The PDK used here is ASAP7 with modified .lib files: the timing, capacitance and power values were changed, while the .lef, .gds and wire RC files are unchanged. All results below are for the modified .lib, and differ from what the original PDK gives.

### src/rtl/arith_pkg.sv
// Shared arithmetic definitions for the non-memory datapath: default operand
// width and the sequential divider state encoding.
package arith_pkg;

  localparam int WIDTH_DEFAULT = 4;

  typedef enum logic [1:0] {
    IDLE = 2'd0,
    CALC = 2'd1,
    DONE = 2'd2
  } div_state_t;

endpackage

### src/rtl/div_step.sv
// One restoring-division iteration: shift in the next dividend bit, trial
// subtract the divisor, keep the difference only when it does not go negative.
module div_step #(
  parameter int WIDTH = 4
) (
  input  logic [WIDTH-1:0] rem,
  input  logic [WIDTH-1:0] q,
  input  logic [WIDTH-1:0] divisor,
  output logic [WIDTH-1:0] rem_next,
  output logic [WIDTH-1:0] q_next
);

  logic [WIDTH:0] shifted;
  logic [WIDTH:0] diff;

  // The shifted partial remainder can reach 2*divisor-1, so the trial
  // subtraction needs one extra bit; its MSB is the borrow.
  always_comb begin
    shifted = {rem, q[WIDTH-1]};
    diff    = shifted - {1'b0, divisor};
    if (!diff[WIDTH]) begin
      rem_next = diff[WIDTH-1:0];
      q_next   = {q[WIDTH-2:0], 1'b1};
    end else begin
      rem_next = shifted[WIDTH-1:0];
      q_next   = {q[WIDTH-2:0], 1'b0};
    end
  end

endmodule

### src/rtl/seq_divider.sv
// Multi-cycle unsigned restoring divider with a start/busy/done handshake;
// resolves one quotient bit per clock.
module seq_divider
  import arith_pkg::*;
#(
  parameter int WIDTH = WIDTH_DEFAULT
) (
  input  logic             clk,
  input  logic             rst,
  input  logic             start,
  input  logic [WIDTH-1:0] dividend,
  input  logic [WIDTH-1:0] divisor,
  output logic             busy,
  output logic             done,
  output logic [WIDTH-1:0] quotient,
  output logic [WIDTH-1:0] remainder,
  output logic             div_by_zero
);

  localparam int CNT_W = $clog2(WIDTH + 1);

  div_state_t       state;
  logic [CNT_W-1:0] cnt;
  logic [WIDTH-1:0] divisor_r;
  logic [WIDTH-1:0] q_r;
  // After every restoring step the partial remainder is below the divisor,
  // so its top bit is always zero and only WIDTH bits are kept.
  logic [WIDTH-1:0] rem_r;
  logic [WIDTH-1:0] q_next;
  logic [WIDTH-1:0] rem_next;

  div_step #(
    .WIDTH(WIDTH)
  ) u_step (
    .rem     (rem_r),
    .q       (q_r),
    .divisor (divisor_r),
    .rem_next(rem_next),
    .q_next  (q_next)
  );

  // Working registers carry no reset: they are always reloaded on accept.
  always_ff @(posedge clk) begin
    if (rst) begin
      state       <= IDLE;
      busy        <= 1'b0;
      done        <= 1'b0;
      quotient    <= '0;
      remainder   <= '0;
      div_by_zero <= 1'b0;
      cnt         <= '0;
    end else begin
      case (state)
        IDLE: begin
          done <= 1'b0;
          if (start) begin
            if (divisor == '0) begin
              quotient    <= '1;
              remainder   <= dividend;
              div_by_zero <= 1'b1;
              done        <= 1'b1;
              state       <= DONE;
            end else begin
              divisor_r   <= divisor;
              q_r         <= dividend;
              rem_r       <= '0;
              cnt         <= CNT_W'(WIDTH);
              div_by_zero <= 1'b0;
              busy        <= 1'b1;
              state       <= CALC;
            end
          end
        end
        CALC: begin
          rem_r <= rem_next;
          q_r   <= q_next;
          cnt   <= cnt - CNT_W'(1);
          if (cnt == CNT_W'(1)) begin
            quotient  <= q_next;
            remainder <= rem_next;
            busy      <= 1'b0;
            done      <= 1'b1;
            state     <= DONE;
          end
        end
        DONE: begin
          done  <= 1'b0;
          state <= IDLE;
        end
        default: begin
          busy  <= 1'b0;
          done  <= 1'b0;
          state <= IDLE;
        end
      endcase
    end
  end

endmodule

### config.mk
export PLATFORM = asap7
export DESIGN_NAME = seq_divider
export DESIGN_NICKNAME = d
export VERILOG_FILES = /design/src/rtl/arith_pkg.sv /design/src/rtl/div_step.sv /design/src/rtl/seq_divider.sv
export SDC_FILE = /design/constraint.sdc
export NUM_CORES = 1
export LEC_CHECK = 0
export BUFFER_PORTS_ARGS = -buffer_cell BUFx4_ASAP7_75t_R
export CELL_PAD_IN_SITES_DETAIL_PLACEMENT = 0
export CELL_PAD_IN_SITES_GLOBAL_PLACEMENT = 1
export CORE_UTILIZATION = 41
export CORNER = TC
export CTS_CLUSTER_SIZE = 10
export DETAILED_ROUTE_END_ITERATION = 12
export GPL_ROUTABILITY_DRIVEN = 0
export PLACE_DENSITY_LB_ADDON = 0.08
export SYNTH_ARGS = -nofsm -noshare
export SYNTH_HDL_FRONTEND = slang
export SYNTH_SLANG_ARGS = --single-unit
export TC_NLDM_LIB_FILES = /design/modified/asap7sc7p5t_AO_RVT_TT_nldm_211120.lib /design/modified/asap7sc7p5t_INVBUF_RVT_TT_nldm_220122.lib /design/modified/asap7sc7p5t_OA_RVT_TT_nldm_211120.lib /design/modified/asap7sc7p5t_SIMPLE_RVT_TT_nldm_211120.lib /design/modified/asap7sc7p5t_SEQ_RVT_TT_nldm_220123.lib
### constraint.sdc
# times in ps, capacitances in fF
create_clock -name clk -period 230 [get_ports clk]
set_input_delay 46 -clock clk [delete_from_list [all_inputs] [get_ports clk]]
set_output_delay 46 -clock clk [all_outputs]
set_load 2 [all_outputs]
### asap7_excerpts/config.mk
# From asap7/config.mk (excerpt)
# The design's config.mk overrides what is set with ?=.
export DONT_USE_CELLS          = *x1p*_ASAP7* *xp*_ASAP7*
export DONT_USE_CELLS          += SDF* ICG*
export IO_PLACER_H             ?= M4
export IO_PLACER_V             ?= M5
export MIN_ROUTING_LAYER       ?= M2
export MIN_CLK_ROUTING_LAYER   ?= M4
export MAX_ROUTING_LAYER       ?= M7
### asap7_excerpts/tech.lef
# From asap7/lef/asap7_tech_1x_201209.lef (excerpt)
LAYER M2
  TYPE ROUTING ;
  DIRECTION HORIZONTAL ;
  WIDTH 0.018 ;
  PITCH 0.045 0.036 ;
END M2
LAYER M3
  TYPE ROUTING ;
  DIRECTION VERTICAL ;
  PITCH 0.036 ;
  WIDTH 0.018 ;
END M3
LAYER M4
  TYPE ROUTING ;
  DIRECTION HORIZONTAL ;
  PITCH 0.048 ;
  WIDTH 0.024 ;
END M4
LAYER M5
  TYPE ROUTING ;
  DIRECTION VERTICAL ;
  PITCH 0.048 ;
  WIDTH 0.024 ;
END M5
LAYER M6
  TYPE ROUTING ;
  DIRECTION HORIZONTAL ;
  PITCH 0.064 ;
  WIDTH 0.032 ;
END M6
LAYER M7
  TYPE ROUTING ;
  DIRECTION VERTICAL ;
  PITCH 0.064 ;
  WIDTH 0.032 ;
  TYPE ROUTING ;
  DIRECTION VERTICAL ;
END M7
# From asap7/lef/asap7sc7p5t_28_R_1x_220121a.lef (excerpt)
SITE asap7sc7p5t
  CLASS CORE ;
  SIZE 0.054 BY 0.270 ;
END asap7sc7p5t
### asap7_excerpts/setRC.tcl
# From asap7/setRC.tcl (excerpt)
# kohm/um and fF/um, for estimates until the routed wires are extracted.
set_layer_rc -layer M2 -resistance 4.62311E-02 -capacitance 1.84542E-01
set_layer_rc -layer M3 -resistance 3.63251E-02 -capacitance 1.53955E-01
set_layer_rc -layer M4 -resistance 2.03083E-02 -capacitance 1.89434E-01
set_layer_rc -layer M5 -resistance 1.93005E-02 -capacitance 1.71593E-01
set_layer_rc -layer M6 -resistance 1.18619E-02 -capacitance 1.76146E-01
set_layer_rc -layer M7 -resistance 1.25311E-02 -capacitance 1.47030E-01
set_wire_rc -signal -resistance 3.23151E-02 -capacitance 1.73323E-01
set_wire_rc -clock -resistance 5.13971E-02 -capacitance 1.44549E-01
### asap7_excerpts/modified/cells.lib
/* modified .lib: these are not the original PDK's values */
/* An excerpt, not the whole library; the values are the modified ones that the flow read. Cells:
   for some kinds of gate, the type with the most instances after synthesis of the first run. Some
   cells of the worst setup path after layout of the first run are included. Some of that path's
   arcs have their delay table, with only the index points near the path's slews and loads. Where
   several tables fit an arc's edges, the slowest sets its delay; tables that set no delay on this
   path are left out. Further tables are examples, with their first few index points only. All files
   have the units and conditions of the first. Other cells, attributes and tables are omitted. */
/* /design/modified/asap7sc7p5t_AO_RVT_TT_nldm_211120.lib (modified) */
library (asap7sc7p5t_AO_RVT_TT_nldm_211120) {
  delay_model : table_lookup;
  capacitive_load_unit (1,ff);
  leakage_power_unit : "1pW";
  time_unit : "1ps";
  voltage_unit : "1V";
  input_threshold_pct_fall : 50;
  input_threshold_pct_rise : 50;
  nom_voltage : 0.7;
  output_threshold_pct_fall : 50;
  output_threshold_pct_rise : 50;
  slew_lower_threshold_pct_fall : 10;
  slew_lower_threshold_pct_rise : 10;
  slew_upper_threshold_pct_fall : 90;
  slew_upper_threshold_pct_rise : 90;
  lu_table_template (delay_template_7x7_x1) {
    variable_1 : input_net_transition;
    variable_2 : total_output_net_capacitance;
  }
  power_lut_template (power_template_7x7_x1) {
    variable_1 : input_transition_time;
    variable_2 : total_output_net_capacitance;
  }
  cell (AO21x1_ASAP7_75t_R) {
    area : 0.08748;
    leakage_power () {
      value : 112.84;
    }
    pin (Y) {
      direction : output;
      function : "(A1 * A2) + (B)";
      timing () {
        related_pin : "A1";
        timing_sense : positive_unate;
        timing_type : combinational;
        cell_rise (delay_template_7x7_x1) {
          index_1 ("5, 10, 20");
          index_2 ("0.72, 1.44");
          values ( \
            "10.4337, 12.4815", \
            "11.127, 13.1738", \
            "12.4004, 14.4495" \
          );
        }
      }
      internal_power () {
        related_pin : "B";
        when : "(!A1 * !A2)";
        rise_power (power_template_7x7_x1) {
          index_1 ("5, 10, 20");
          index_2 ("0.72, 1.44, 2.88");
          values ( \
            "0.12634, 0.131408, 0.135556", \
            "0.12114, 0.125921, 0.130223", \
            "0.116045, 0.120075, 0.125503" \
          );
        }
      }
    }
    pin (A1) {
      direction : input;
      capacitance : 0.550465;
      rise_capacitance : 0.550465;
      fall_capacitance : 0.542004;
    }
    pin (A2) {
      direction : input;
      capacitance : 0.56432;
      rise_capacitance : 0.56432;
      fall_capacitance : 0.563914;
    }
    pin (B) {
      direction : input;
      capacitance : 0.56503;
      rise_capacitance : 0.558865;
      fall_capacitance : 0.56503;
    }
  }
}
/* /design/modified/asap7sc7p5t_INVBUF_RVT_TT_nldm_220122.lib (modified) */
library (asap7sc7p5t_INVBUF_RVT_TT_nldm_211120) {
  lu_table_template (delay_template_7x7_x1) {
    variable_1 : input_net_transition;
    variable_2 : total_output_net_capacitance;
  }
  cell (BUFx2_ASAP7_75t_R) {
    area : 0.0729;
    leakage_power () {
      value : 156.89;
    }
    pin (Y) {
      direction : output;
      function : "A";
    }
    pin (A) {
      direction : input;
      capacitance : 0.582364;
      rise_capacitance : 0.582364;
      fall_capacitance : 0.582311;
    }
  }
  cell (BUFx3_ASAP7_75t_R) {
    area : 0.08748;
    pin (Y) {
      direction : output;
      function : "A";
      timing () {
        related_pin : "A";
        timing_sense : positive_unate;
        timing_type : combinational;
        cell_fall (delay_template_7x7_x1) {
          index_1 ("20, 40, 80");
          index_2 ("1.44, 2.88, 5.76");
          values ( \
            "11.6719, 12.8453, 14.8256", \
            "14.9612, 16.1955, 18.2415", \
            "19.5051, 20.833, 22.9983" \
          );
        }
      }
    }
    pin (A) {
      direction : input;
      capacitance : 0.686253;
      rise_capacitance : 0.686253;
      fall_capacitance : 0.686227;
    }
  }
  cell (INVx1_ASAP7_75t_R) {
    area : 0.04374;
    leakage_power () {
      value : 81.8541;
    }
    pin (Y) {
      direction : output;
      function : "!A";
      timing () {
        related_pin : "A";
        timing_sense : negative_unate;
        timing_type : combinational;
        cell_rise (delay_template_7x7_x1) {
          index_1 ("5, 10, 20, 40");
          index_2 ("1.44, 2.88, 5.76");
          values ( \
            "7.18411, 11.3701, 19.6922", \
            "8.47961, 12.6384, 20.9787", \
            "11.1461, 15.4502, 23.694", \
            "15.11, 20.6124, 29.1722" \
          );
        }
      }
    }
    pin (A) {
      direction : input;
      capacitance : 0.632327;
      rise_capacitance : 0.632327;
      fall_capacitance : 0.63204;
    }
  }
}
/* /design/modified/asap7sc7p5t_OA_RVT_TT_nldm_211120.lib (modified) */
library (asap7sc7p5t_OA_RVT_TT_nldm_211120) {
  lu_table_template (delay_template_7x7_x1) {
    variable_1 : input_net_transition;
    variable_2 : total_output_net_capacitance;
  }
  power_lut_template (power_template_7x7_x1) {
    variable_1 : input_transition_time;
    variable_2 : total_output_net_capacitance;
  }
  cell (OA21x2_ASAP7_75t_R) {
    area : 0.10206;
    leakage_power () {
      value : 199.161;
    }
    pin (Y) {
      direction : output;
      function : "(A1 * B) + (A2 * B)";
      internal_power () {
        related_pin : "B";
        when : "(!A1 * A2)";
        rise_power (power_template_7x7_x1) {
          index_1 ("5, 10, 20");
          index_2 ("1.44, 2.88");
          values ( \
            "0.187079, 0.196119", \
            "0.183091, 0.191859", \
            "0.178583, 0.182643" \
          );
        }
      }
    }
    pin (A1) {
      direction : input;
      capacitance : 0.615699;
      rise_capacitance : 0.607331;
      fall_capacitance : 0.615699;
    }
    pin (A2) {
      direction : input;
      capacitance : 0.649229;
      rise_capacitance : 0.648156;
      fall_capacitance : 0.649229;
    }
    pin (B) {
      direction : input;
      capacitance : 0.635646;
      rise_capacitance : 0.635646;
      fall_capacitance : 0.627273;
    }
  }
  cell (OAI21x1_ASAP7_75t_R) {
    area : 0.11664;
    pin (Y) {
      direction : output;
      function : "(!A1 * !A2) + (!B)";
      timing () {
        related_pin : "A1";
        timing_sense : negative_unate;
        timing_type : combinational;
        cell_rise (delay_template_7x7_x1) {
          index_1 ("5, 10");
          index_2 ("0.72, 1.44, 2.88");
          values ( \
            "10.125, 12.9178, 18.4605", \
            "11.6116, 14.4325, 20.0101" \
          );
        }
      }
    }
    pin (A1) {
      direction : input;
      capacitance : 1.23476;
      rise_capacitance : 1.23476;
      fall_capacitance : 1.21773;
    }
    pin (A2) {
      direction : input;
      capacitance : 1.05727;
      rise_capacitance : 1.05727;
      fall_capacitance : 1.05719;
    }
    pin (B) {
      direction : input;
      capacitance : 1.38827;
      rise_capacitance : 1.38589;
      fall_capacitance : 1.38827;
    }
  }
}
/* /design/modified/asap7sc7p5t_SIMPLE_RVT_TT_nldm_211120.lib (modified) */
library (asap7sc7p5t_SIMPLE_RVT_TT_nldm_211120) {
  lu_table_template (delay_template_7x7_x1) {
    variable_1 : input_net_transition;
    variable_2 : total_output_net_capacitance;
  }
  cell (AND2x2_ASAP7_75t_R) {
    area : 0.08748;
    leakage_power () {
      value : 118.331;
    }
    pin (Y) {
      direction : output;
      function : "(A * B)";
      timing () {
        related_pin : "A";
        timing_sense : positive_unate;
        timing_type : combinational;
        cell_rise (delay_template_7x7_x1) {
          index_1 ("10, 20");
          index_2 ("1.44, 2.88, 5.76");
          values ( \
            "18.5518, 21.7623, 27.3786", \
            "20.6265, 23.8314, 29.4335" \
          );
        }
      }
    }
    pin (A) {
      direction : input;
      capacitance : 0.473659;
      rise_capacitance : 0.473659;
      fall_capacitance : 0.460701;
    }
    pin (B) {
      direction : input;
      capacitance : 0.515796;
      rise_capacitance : 0.515504;
      fall_capacitance : 0.515796;
    }
  }
  cell (FAx1_ASAP7_75t_R) {
    area : 0.20412;
    leakage_power () {
      value : 163.386;
    }
    pin (CON) {
      direction : output;
      function : "(!A * !B) + (!A * !CI) + (!B * !CI)";
    }
    pin (SN) {
      direction : output;
      function : "(A * B * !CI) + (A * !B * CI) + (!A * B * CI) + (!A * !B * !CI)";
    }
    pin (A) {
      direction : input;
      capacitance : 2.13754;
      rise_capacitance : 2.13325;
      fall_capacitance : 2.13754;
    }
    pin (B) {
      direction : input;
      capacitance : 2.33615;
      rise_capacitance : 2.33516;
      fall_capacitance : 2.33615;
    }
    pin (CI) {
      direction : input;
      capacitance : 1.74852;
      rise_capacitance : 1.74599;
      fall_capacitance : 1.74852;
    }
  }
  cell (MAJx2_ASAP7_75t_R) {
    area : 0.13122;
    pin (Y) {
      direction : output;
      function : "(A * B) + (A * C) + (B * C)";
      timing () {
        related_pin : "C";
        timing_sense : positive_unate;
        timing_type : combinational;
        when : "(A * !B)";
        cell_fall (delay_template_7x7_x1) {
          index_1 ("5, 10");
          index_2 ("1.44, 2.88");
          values ( \
            "15.1963, 17.1822", \
            "15.9655, 17.9427" \
          );
        }
      }
    }
    pin (A) {
      direction : input;
      capacitance : 0.699213;
      rise_capacitance : 0.698787;
      fall_capacitance : 0.699213;
    }
    pin (B) {
      direction : input;
      capacitance : 1.31942;
      rise_capacitance : 1.30896;
      fall_capacitance : 1.31942;
    }
    pin (C) {
      direction : input;
      capacitance : 1.12204;
      rise_capacitance : 1.12204;
      fall_capacitance : 1.12107;
    }
  }
  cell (NAND2x1_ASAP7_75t_R) {
    area : 0.08748;
    leakage_power () {
      value : 108.57;
    }
    pin (Y) {
      direction : output;
      function : "(!A) + (!B)";
      timing () {
        related_pin : "A";
        timing_sense : negative_unate;
        timing_type : combinational;
        cell_fall (delay_template_7x7_x1) {
          index_1 ("5, 10");
          index_2 ("0.72, 1.44, 2.88");
          values ( \
            "5.38543, 6.90163, 9.88546", \
            "6.34488, 7.87723, 10.8778" \
          );
        }
      }
    }
    pin (A) {
      direction : input;
      capacitance : 0.970379;
      rise_capacitance : 0.970379;
      fall_capacitance : 0.934892;
    }
    pin (B) {
      direction : input;
      capacitance : 0.970524;
      rise_capacitance : 0.969066;
      fall_capacitance : 0.970524;
    }
  }
  cell (NOR2x1_ASAP7_75t_R) {
    area : 0.08748;
    leakage_power () {
      value : 94.3722;
    }
    pin (Y) {
      direction : output;
      function : "(!A * !B)";
      timing () {
        related_pin : "A";
        timing_sense : negative_unate;
        timing_type : combinational;
        cell_rise (delay_template_7x7_x1) {
          index_1 ("5, 10, 20");
          index_2 ("0.72, 1.44, 2.88");
          values ( \
            "9.11622, 11.872, 17.301", \
            "10.5931, 13.3707, 18.8279", \
            "12.938, 16.0287, 21.5152" \
          );
        }
      }
    }
    pin (A) {
      direction : input;
      capacitance : 0.841142;
      rise_capacitance : 0.809544;
      fall_capacitance : 0.841142;
    }
    pin (B) {
      direction : input;
      capacitance : 0.854431;
      rise_capacitance : 0.854431;
      fall_capacitance : 0.852356;
    }
  }
  cell (OR3x1_ASAP7_75t_R) {
    area : 0.08748;
    leakage_power () {
      value : 94.835;
    }
    pin (Y) {
      direction : output;
      function : "(A) + (B) + (C)";
      timing () {
        related_pin : "B";
        timing_sense : positive_unate;
        timing_type : combinational;
        cell_fall (delay_template_7x7_x1) {
          index_1 ("10, 20");
          index_2 ("0.72, 1.44, 2.88");
          values ( \
            "25.4278, 28.619, 33.9037", \
            "27.5598, 30.7523, 36.034" \
          );
        }
      }
    }
    pin (A) {
      direction : input;
      capacitance : 0.745301;
      rise_capacitance : 0.745301;
      fall_capacitance : 0.742659;
    }
    pin (B) {
      direction : input;
      capacitance : 0.696858;
      rise_capacitance : 0.682596;
      fall_capacitance : 0.696858;
    }
    pin (C) {
      direction : input;
      capacitance : 0.697218;
      rise_capacitance : 0.681626;
      fall_capacitance : 0.697218;
    }
  }
  cell (XNOR2x2_ASAP7_75t_R) {
    area : 0.16038;
    leakage_power () {
      value : 316.96;
    }
    pin (Y) {
      direction : output;
      function : "(A * B) + (!A * !B)";
      timing () {
        related_pin : "A";
        timing_sense : positive_unate;
        timing_type : combinational;
        when : "B";
        cell_rise (delay_template_7x7_x1) {
          index_1 ("5, 10, 20");
          index_2 ("1.44, 2.88, 5.76");
          values ( \
            "15.6409, 18.2805, 22.8136", \
            "16.4655, 19.1048, 23.6388", \
            "18.0713, 20.7018, 25.2189" \
          );
        }
      }
    }
    pin (A) {
      direction : input;
      capacitance : 0.865663;
      rise_capacitance : 0.86187;
      fall_capacitance : 0.865663;
    }
    pin (B) {
      direction : input;
      capacitance : 0.83691;
      rise_capacitance : 0.83691;
      fall_capacitance : 0.743835;
    }
  }
}
/* /design/modified/asap7sc7p5t_SEQ_RVT_TT_nldm_220123.lib (modified) */
library (asap7sc7p5t_SEQ_RVT_TT_nldm_220123) {
  lu_table_template (delay_template_7x7) {
    variable_1 : input_net_transition;
    variable_2 : total_output_net_capacitance;
  }
  power_lut_template (passive_power_template_7x1) {
    variable_1 : input_transition_time;
  }
  cell (DFFHQNx1_ASAP7_75t_R) {
    area : 0.2916;
    leakage_power () {
      value : 340.011;
    }
    pin (QN) {
      direction : output;
      function : "IQN";
      timing () {
        related_pin : "CLK";
        timing_sense : non_unate;
        timing_type : rising_edge;
        cell_fall (delay_template_7x7) {
          index_1 ("20, 40, 80");
          index_2 ("0.72, 1.44, 2.88");
          values ( \
            "40.8294, 45.0679, 51.803", \
            "45.3959, 49.6278, 56.3615", \
            "51.6393, 55.8944, 62.6318" \
          );
        }
      }
    }
    pin (CLK) {
      direction : input;
      capacitance : 0.569683;
      rise_capacitance : 0.56936;
      fall_capacitance : 0.569683;
      internal_power () {
        when : "(!D * !QN)";
        fall_power (passive_power_template_7x1) {
          index_1 ("5, 10");
          values ( \
            "0.52793, 0.524773" \
          );
        }
      }
    }
    pin (D) {
      direction : input;
      capacitance : 0.670586;
      rise_capacitance : 0.670586;
      fall_capacitance : 0.666847;
    }
    ff (IQN,IQNN) {
      clocked_on : "CLK";
      next_state : "!D";
    }
  }
}
(results with the modified .lib)
Use of the excerpt's cells after synthesis of the first run
cells by type
  cell                           count  total area (um2)
  DFFHQNx1                       28     8.165
  INVx1                          22     0.962
  AO21x1                         14     1.225
  OA21x2                         10     1.021
  AND2x2                         9      0.787
  NAND2x1                        8      0.700
  NOR2x1                         8      0.700
  OR3x1                          6      0.525
  BUFx2                          6      0.437
  XNOR2x2                        3      0.481
  FAx1                           2      0.408
  OAI21x1                        2      0.233
  MAJx2                          1      0.131
  types not in the excerpt (20)  46     5.847
  total                          165    21.622

Slew, load and delay along the final worst setup path of the first run
With extracted wires. A load is pins plus wire; the timer also models wire resistance, so a delay can differ from the table's value at that load.

launch
  kind = register to register
  launch clock arrival = 28.5 ps

arc by arc
  cell      timing arc  edges       input wire delay (ps)  input transition (ps)  load capacitance (fF)  arc delay (ps)
  DFFHQNx1  CLK->QN     rise->fall  0.0                    28.4                   1.39                   46.6
  INVx1     A->Y        fall->rise  0.1                    19.8                   2.27                   13.4
  AND2x2    A->Y        rise->rise  0.2                    18.1                   2.16                   21.8
  FAx1      A->CON      rise->fall  0.1                    13.5                   2.24                   14.5
  BUFx3     A->Y        fall->fall  0.2                    23.9                   1.24                   12.1
  MAJx2     C->Y        fall->fall  0.1                    4.2                    1.37                   14.9
  OAI21x1   A1->Y       fall->rise  0.1                    6.7                    1.61                   14.0
  BUFx6f    A->Y        rise->rise  0.2                    20.9                   6.04                   11.5
  NAND2x1   A->Y        rise->fall  0.9                    8.0                    1.54                   7.6
  OR3x1     B->Y        fall->fall  0.1                    14.3                   0.54                   25.5
  OA211x2   B->Y        fall->fall  0.0                    9.4                    0.75                   34.0

at the end point
  data arrival time = 246.8 ps
  required time = 256.4 ps
  path slack = 9.6 ps

(results with the modified .lib)
==> results of run 1 <==
power by group through the flow:
stage,Sequential (mW),Clock (mW),Combinational [mW]
after floorplan,0.190,0,0.170
after global placement,0.188,0,0.218
after detailed placement,0.188,0,0.219
after CTS,0.183,0.0815,0.220
after global routing,0.184,0.0843,0.247
final,0.183,0.0799,0.238
layout by cell type (no fill, tap or decap), types with 2 or more instances in the layout:
cell | Yosys | final
AND2x2 | 9 | 9
AND3x1 | 6 | 6
AND4x1 | 3 | 3
AO21x1 | 14 | 14
AO221x1 | 2 | 2
AOI211x1 | 3 | 3
AOI21x1 | 6 | 6
AOI221x1 | 2 | 2
BUFx2 | 6 | 3
BUFx3 | 0 | 14
BUFx4 | 0 | 21
DFFHQNx1 | 28 | 28
FAx1 | 2 | 2
INVx1 | 22 | 22
INVx2 | 2 | 2
NAND2x1 | 8 | 8
NOR2x1 | 8 | 8
NOR2x2 | 3 | 3
OA211x2 | 8 | 8
OA21x2 | 10 | 10
OAI21x1 | 2 | 2
OR3x1 | 6 | 6
XNOR2x2 | 3 | 3
logic make-up after synthesis:
family / Yosys count
xor gates and xnor gates: 4
and+or+nand+nor: 49
adders and majority gates: 3
buffers and inverters: 30
DFF: 28
AOI/OAI and AO/OA: 51
per-stage QoR:
stage	area [um^2]	std cells	hold WS [ps]	power, mW	utilization
6_report	26.6	251	23.1	0.501	0.523
5_1_grt	26.6	251	22.1	0.516	0.523
4_1_cts	26.2	248	22.4	0.484	0.516
3_5_place_dp	25.9	244	42.6	0.407	0.510
3_3_place_gp	25.9	244	43.0	0.406	0.510
2_1_floorplan	21.6	165	41.0	0.360	-
critical path, stage by stage, from the launching register on:
cell	delay, ps
DFFHQNx1	47
INVx1	13
AND2x2	22
FAx1	14
BUFx3	12
MAJx2	15
OAI21x1	14
BUFx6f	12
NAND2x1	8
OR3x1	26
OA211x2	34
per-layer routing:
| layer | share of wire | vias up | track usage |
|---|---|---|---|
| M3 | 0.46 | 52 | 0.110 |
| M4 | 0.082 | 8 | 0.0293 |
| M5 | 0.015 | 0 | 0.0118 |
| M1 | - | 629 | - |
| M2 | 0.44 | 780 | 0.130 |
| M7 | 0 | - | 0 |
| M6 | 0 | 0 | 0 |
final timing paths:
check                             startpoint     endpoint  cells past startpoint
worst max-delay path            divisor_r[0]  quotient[0]                     10
worst min-delay path                     rst  div_by_zero                      2
worst max register to register  divisor_r[0]  quotient[0]                     10
worst min register to register        q_r[1]       q_r[1]                      1
area by class of cell:
class | count | area [um^2]
inverter | 24 | 1.08
sequential | 28 | 8.16
fill | 287 | 24.2
multi-input combinational | 107 | 11.9
timing repair buffer | 36 | 3.51
tap | 52 | 1.52
clock buffer | 4 | 0.335
state kept, by name (all words and copies together) (netlist names):
signal and cells:
busy 1, cnt 3, divisor_r 4, div_by_zero 1
state 2, quotient 4, remainder 4, rem_r 4
q_r 4, done 1
timing repair:
item | CTS | global route
setup endpoints to repair | 0 | 2
gates resized for setup | 0 | 0
setup buffers | 0 | 3
hold buffers | 0 | 0
==> metrics, run 1 <==
register area share after synthesis=0.378; Fmax=4.54 GHz; leading area contributor after synthesis=DFFHQNx1; Slew headroom=0.815; Synth top area share=0.378; Internal=333 uW; Die ar.=between 80 and 90 um^2; setup tns final=0 ps; vias in the first global route=around 1,400; dominant synthesized flop cell=DFFHQNx1; Flop pwr share=0.365; synthesized flop and latch total=28; Post-synth top cells=28 x DFFHQNx1, 22 x INVx1, 14 x AO21x1; nets=approximately 210; final setup fails=0; Cells after Synth=165; ANT nets after route=0; XOR/XNOR Fraction of Synth Area=0.0297; startpoint types=register; pre-CTS setup slack=7.35 ps; Hold Crit Class=input pin to register; post-synthesis simple-gate area fraction=0.217; wl on M2=approximately 170 um; Min Clock Period, post-route=~220 ps; adder-cell area share of the yosys netlist=0.0249; clock share of power=0.160; vias=1,469; Power Density=18,900 mW/mm^2; main combinational cell family by area after synthesis=compound AO/OA/AOI/OAI gates; Worst-Margin Slew=59.1 ps; Fin. Hold Viols=0; M4 wire len=32 um; Clock Skew=3.45 ps; Setup Crit Path Kind=register to register; WP data arrival=247 ps; drt first pass iters=2; ratio of cells with drive above 1 in the final layout=0.417; Max FO, Critical Path=8; CTS max path bufs=2; Final WS setup=slightly below 10 ps; Unique masters post-synth=33; Skew-Pair Late Insertion Delay=29 ps; vias per inst=5.85; DRC Markers=0; Comb power frac=0.476; first-pass GRT wire length=between 600 and 700 um; Die Wd=9.26 um; max-cap viol count=0; Pleak=27.4 nW; TritonCTS buffer count=3; most instantiated library cell after synthesis=DFFHQNx1; core box area=approximately 50 um^2; Num Clock Sinks=28; num rows=26; Max VDD drop=4.05 mV; Switch Pwr=168 uW; area delta synth->final=22.8%; Synth Cell Area=roughly 22 um^2; WL/cell=1.55 um; RSZ-0062 raised after global routing=no; n_diodes=0; switching share of power=0.335; final WL=389 um; largest net degree at the start of global routing=16; H-tree depth=1; final max-slew violation count=0; required time worst endpoint=between 200 and 300 ps; clock root cell=BUFx2; syn nets=178; Iteration-0 DRC Markers=32; fin crit share=0.958; overall die height=9.26 um; Total GRT Usage=0.0578; post-detail-place hpwl=between 300 and 400 um; routed length on M3=177 um; Compound-Gate Fraction of Synth Area=0.281; IO Port Bufs=21; top post-synthesis cells by area=DFFHQNx1 38%, AO21x1 5.7%, OA21x2 4.7%; Starting Density=0.426; Post-synth ARST share=0; flop-to-flop setup slack=10 ps; Worst-path clk slew=approximately 28 ps; status=completed; Synth Area per Inst=~0.13 um^2; Remaining Overflow, GRT=0; io pins=22; CTS tree=built; Critical Path End Type=register; synth warn=1
No activity file was read; power rests on OpenSTA's default activity.
==> run 2: changes to the inputs <==
--- a/config.mk
+++ b/config.mk
@@ -13,7 +13,7 @@
 export CTS_CLUSTER_SIZE = 10
 export DETAILED_ROUTE_END_ITERATION = 12
 export GPL_ROUTABILITY_DRIVEN = 0
-export PLACE_DENSITY_LB_ADDON = 0.08
+export PLACE_DENSITY_LB_ADDON = 0.1
 export SYNTH_ARGS = -nofsm -noshare
 export SYNTH_HDL_FRONTEND = slang
 export SYNTH_SLANG_ARGS = --single-unit
(results with the modified .lib)
==> run 2 against run 1 <==
  * Sequential share of layout area grew 0.52 points
  * Flip-flop and latch count is the same
  * Highest routed layer unchanged
  * Global-route usage about the same
  * Setup slack better by 0.27 ps
  * Critical endpoint unchanged
  * Combinational power shrank 9.2%
  * Worst hold slack worse by 3.1 ps
  * Utilization is 0.86 points lower
  * Wire length fell by 1.3%
==> metrics, run 2 (synthesis results as in run 1) <==
Starting Density=0.426; Skew-Pair Late Insertion Delay=31 ps; core box area=50.8 um^2; required time worst endpoint=260 ps; worst hold slack=20.0 ps; clock root cell=BUFx2; status=completed; largest net degree at the start of global routing=17; RSZ-0062 raised after global routing=no; vias per inst=between 5 and 6; Worst-path clk slew=about 32 ps; Util after Layout=0.514; first-pass GRT wire length=approximately 640 um; commonest cells after routing, fill and taps aside=28 x DFFHQNx1, 22 x INVx1, 21 x BUFx4; final setup fails=0; Setup Crit Path Kind=register to register; H-tree depth=1; Fin. Hold Viols=0; Slew headroom=0.761; post_cts resized=0; IO Port Bufs=21; Die ar.=between 80 and 90 um^2; Die Wd=between 9 and 10 um; Reg2Reg Launch Point=divisor_r[0]; Pleak=26.7 nW; TritonCTS buffer count=3; n_diodes=0; flop-to-flop setup slack=10 ps; DRC Markers=0; final WL=384 um; WL/cell=1.55 um; io pins=22; ANT nets after route=0; max-cap viol count=0; Fmax=4.54 GHz; hold path cells=2; nets=209; fin crit share=0.957; overall die height=9.26 um; startpoint types=register; Iteration-0 DRC Markers=39; commonest non-fill, non-tap cell in the layout=DFFHQNx1; Max FO, Critical Path=8; post-CTS setup buffers=0; final max-slew violation count=0; area delta synth->final=20.8%; Critical Path End Type=register; Worst-Margin Slew=between 70 and 80 ps; post-detail-place hpwl=slightly above 300 um; Total GRT Usage=0.0575; fill count=approximately 280; WP data arrival=approximately 250 ps; worst r2r path cells=8; Num Clock Sinks=28; vias=1,481; worst flop-to-flop path endpoint=quotient[0]; Clock Skew=about 4.2 ps; CTS max path bufs=2; Non-Filler Cell Area, Final=between 20 and 30 um^2; Min Clock Period, post-route=220 ps; Post-CTS Hold Buffers=0; drt first pass iters=3; vias in the first global route=1,414; Hold Crit Start=rst; Hold Crit Class=input pin to register; Worst Hold Path EP=div_by_zero; Max VDD drop=4.05 mV; ratio of cells with drive above 1 in the final layout=0.405; Remaining Overflow, GRT=0; num rows=26; Area after DPL=25.8 um^2; setup tns final=0 ps; Power Density=between 15,000 and 20,000 mW/mm^2; CTS tree=built; Total Power=475 uW
[run 2: cell types whose count changed in the layout (fill, tap and decap cells not counted), sizes merged]
cell  before  now
INV       24   25
BUF       40   35
[run 2: layer usage]
layer / up-vias / wire (um) / track usage
M1: 621 / - / -
M2: 787 / 168 / 0.138
M3: 64 / 176 / 0.107
M4: 9 / 31 / 0.0189
M5: 0 / 7 / 0.0168
M6: 0 / 0 / 0
M7: - / 0 / 0
[run 2: cell type report]
type	instances	area, um^2	share of cell area
Multi-Input combinational cell	107	11.9	0.457
Tap cell	52	1.52	0.0581
Clock buffer	3	0.219	0.00838
Timing Repair Buffer	32	3.11	0.119
Inverter	24	1.08	0.0413
Sequential cell	28	8.16	0.313
Clock inverter	1	0.0875	0.00335
[run 2: through the flow]
stage / std cells / setup WS, ps
after CTS: 247 / 9.48
after global placement: 243 / 7.14
after global routing: 247 / 2.50
final: 247 / 9.88
after floorplan: 165 / 5.90
after detailed placement: 243 / 6.93
[run 2: critical path, cell delays in order, from the launching register on]
cell,delay (ps)
DFFHQNx1,47
INVx1,13
AND2x2,21
FAx1,19
MAJx2,19
OAI21x1,29
NAND2x1,13
OR3x1,25
OA211x2,34
[run 2: worst max-delay path by stage]
stage,slack [ps],cells after the start,start,endpoint
2_1_floorplan,6,8,divisor_r[0],quotient[0]
3_3_place_gp,7,7,divisor[1],q_r[2]
3_5_place_dp,7,7,divisor[1],q_r[2]
4_1_cts,9,8,divisor_r[0],quotient[0]
5_1_grt,3,8,divisor_r[0],quotient[0]
6_report,10,8,divisor_r[0],quotient[0]
[run 2: power breakdown]
group | internal, mW | switching [mW]
Clock | 0.0216 | 0.0540
Sequential | 0.164 | 0.0189
Combinational | 0.121 | 0.0958
==> run 3: changes to the inputs <==
==> constraint.sdc (replaced) <==
# times in ps, capacitances in fF
create_clock -name clk -period 230 [get_ports clk]
set_input_delay 11.5 -clock clk [delete_from_list [all_inputs] [get_ports clk]]
set_output_delay 11.5 -clock clk [all_outputs]
set_load 2 [all_outputs]
(results with the modified .lib)
==> run 3 against run 2 <==
  * Non-clock buffer count up 11
  * First-iteration DRC count up 49%
  * Highest routed layer unchanged
  * Setup slack worse by 2.5 ps
  * Sequential power about the same
  * Combinational power up 3%
  * Design area up 3.2%
  * Clock-buffer cell count up 1
  * Power up 2.2%
  * Clock skew down 0.67 ps
  * Worst hold slack worse by 17 ps
  * Flip-flop and latch count unchanged
==> metrics, run 3 (synthesis results as in run 1) <==
status=completed; worst hold slack=roughly 3.1 ps; final setup fails=0; vias=1,521; Worst-path clk slew=30 ps; pre-CTS setup slack=10.5 ps; first-pass GRT wire length=680 um; Internal=319 uW; Die Wd=9.26 um; vias in the first global route=between 1,500 and 2,000; final max-slew violation count=0; overall die height=9.26 um; Pleak=~28 nW; slowest CP cell=DFFHQNx1; clock share of power=0.166; Final WS setup=7.37 ps; Critical Path End Type=register; Skew-Pair Late Insertion Delay=~30 ps; Flop pwr share=0.376; io pins=22; Die ar.=85.8 um^2; startpoint types=register; Hold Crit Start=rst; Clock Skew=3.50 ps; DRC Markers=0; wl on M2=177 um; TritonCTS buffer count=3; WL/cell=1.58 um; Fin. Hold Viols=0; Min Clock Period, post-route=about 220 ps; setup tns final=0 ps; M4 wire len=27 um; Worst-Margin Slew=approximately 74 ps; core box area=50.8 um^2; max-cap viol count=0; Max FO, Critical Path=8; Num Clock Sinks=28; Total GRT Usage=0.0605; Worst setup startpoint=divisor_r[0]; Buf+Inv Stages, Crit Path=1; num rows=26; WP data arrival=251 ps; CTS max path bufs=2; fill count=277; area delta synth->final=24.7%; Iteration-0 DRC Markers=58; final WL=407 um; switching share of power=0.344; drt first pass iters=5; largest net degree at the start of global routing=16; CTS tree=built; n_diodes=0; CP max stage delay=47 ps; required time worst endpoint=259 ps; Switch Pwr=167 uW; vias per inst=5.90; post_cts resized=0; commonest non-fill, non-tap cell in the layout=DFFHQNx1; Hold Crit Class=input pin to register; Setup Crit Path Kind=register to register; nets=220; post-detail-place hpwl=317 um; Starting Density=0.426; RSZ-0062 raised after global routing=no; Slew headroom=0.768; ANT nets after route=0; Max VDD drop=3.59 mV; final non-filler cell total=258; post-placement cell count=244; Comb power frac=0.457; crit path cell chain=INVx1, AND2x2, FAx1, MAJx2, OAI21x1, NAND2x1, OR3x1, OA211x2; ratio of cells with drive above 1 in the final layout=0.437; commonest cells after routing, fill and taps aside=28 x DFFHQNx1, 22 x INVx1, 21 x BUFx4; clock root cell=BUFx2; H-tree depth=1; Remaining Overflow, GRT=0; fin crit share=0.968; DR top layer=M5; CP top delay family=compound AO/OA/AOI/OAI gates; Power Density=18,000 mW/mm^2; Fmax=4.49 GHz; routed length on M3=193 um; Reg2Reg Launch Point=divisor_r[0]; IO Port Bufs=21
run 3: final timing paths:
check / slack [ps] / end / cells after the start
worst max-delay path: 7 / quotient[0] / 8
worst min-delay path: 3 / cnt[2] / 4
worst max register to register: 7 / quotient[0] / 8
worst min register to register: 42 / div_by_zero / 1
run 3: power by group through the flow:
| stage | clock (mW) | sequential, mW | combinational, mW |
|---|---|---|---|
| final | 0.0807 | 0.183 | 0.222 |
| after global routing | 0.0846 | 0.184 | 0.231 |
| after CTS | 0.0824 | 0.183 | 0.223 |
| after detailed placement | 0 | 0.188 | 0.219 |
| after global placement | 0 | 0.188 | 0.216 |
| after floorplan | 0 | 0.190 | 0.170 |
run 3: final cells by class:
cell class / count / area (um^2) / share of cell area
clock buffer: 4 / 0.335 / 0.0124
tap: 52 / 1.52 / 0.0562
inverter: 24 / 1.08 / 0.0400
multi-input combinational: 107 / 11.9 / 0.443
sequential: 28 / 8.16 / 0.303
timing repair buffer: 43 / 3.92 / 0.145
run 3: repair_timing:
| item | 4_1_cts | 5_1_grt |
|---|---|---|
| hold buffers | 10 | 0 |
| endpoints found under the hold margin | 8 | 0 |
| setup buffers | 0 | 0 |
run 3: worst reg2reg max path, delay by kind of cell (launching register included):
| family | cells | stage delay (ps) |
|---|---|---|
| buf+inv | 1 | 13 |
| flops | 1 | 47 |
| compound gates | 2 | 64 |
| fa+ha+maj | 2 | 38 |
| simple gates | 3 | 60 |
run 3: metal layers:
layer,vias to the layer above,track usage
M4,10,0.0212
M2,815,0.141
M5,0,0.0143
M1,643,-
M3,53,0.118
M6,0,0
M7,-,0
run 3: metrics by stage:
| stage | util | instance area [um^2] | power, mW |
|---|---|---|---|
| floorplan | - | 21.6 | 0.360 |
| global placement | 0.510 | 25.9 | 0.405 |
| detailed placement | 0.510 | 25.9 | 0.407 |
| CTS | 0.531 | 27.0 | 0.488 |
| global route | 0.531 | 27.0 | 0.500 |
| finish | 0.531 | 27.0 | 0.486 |
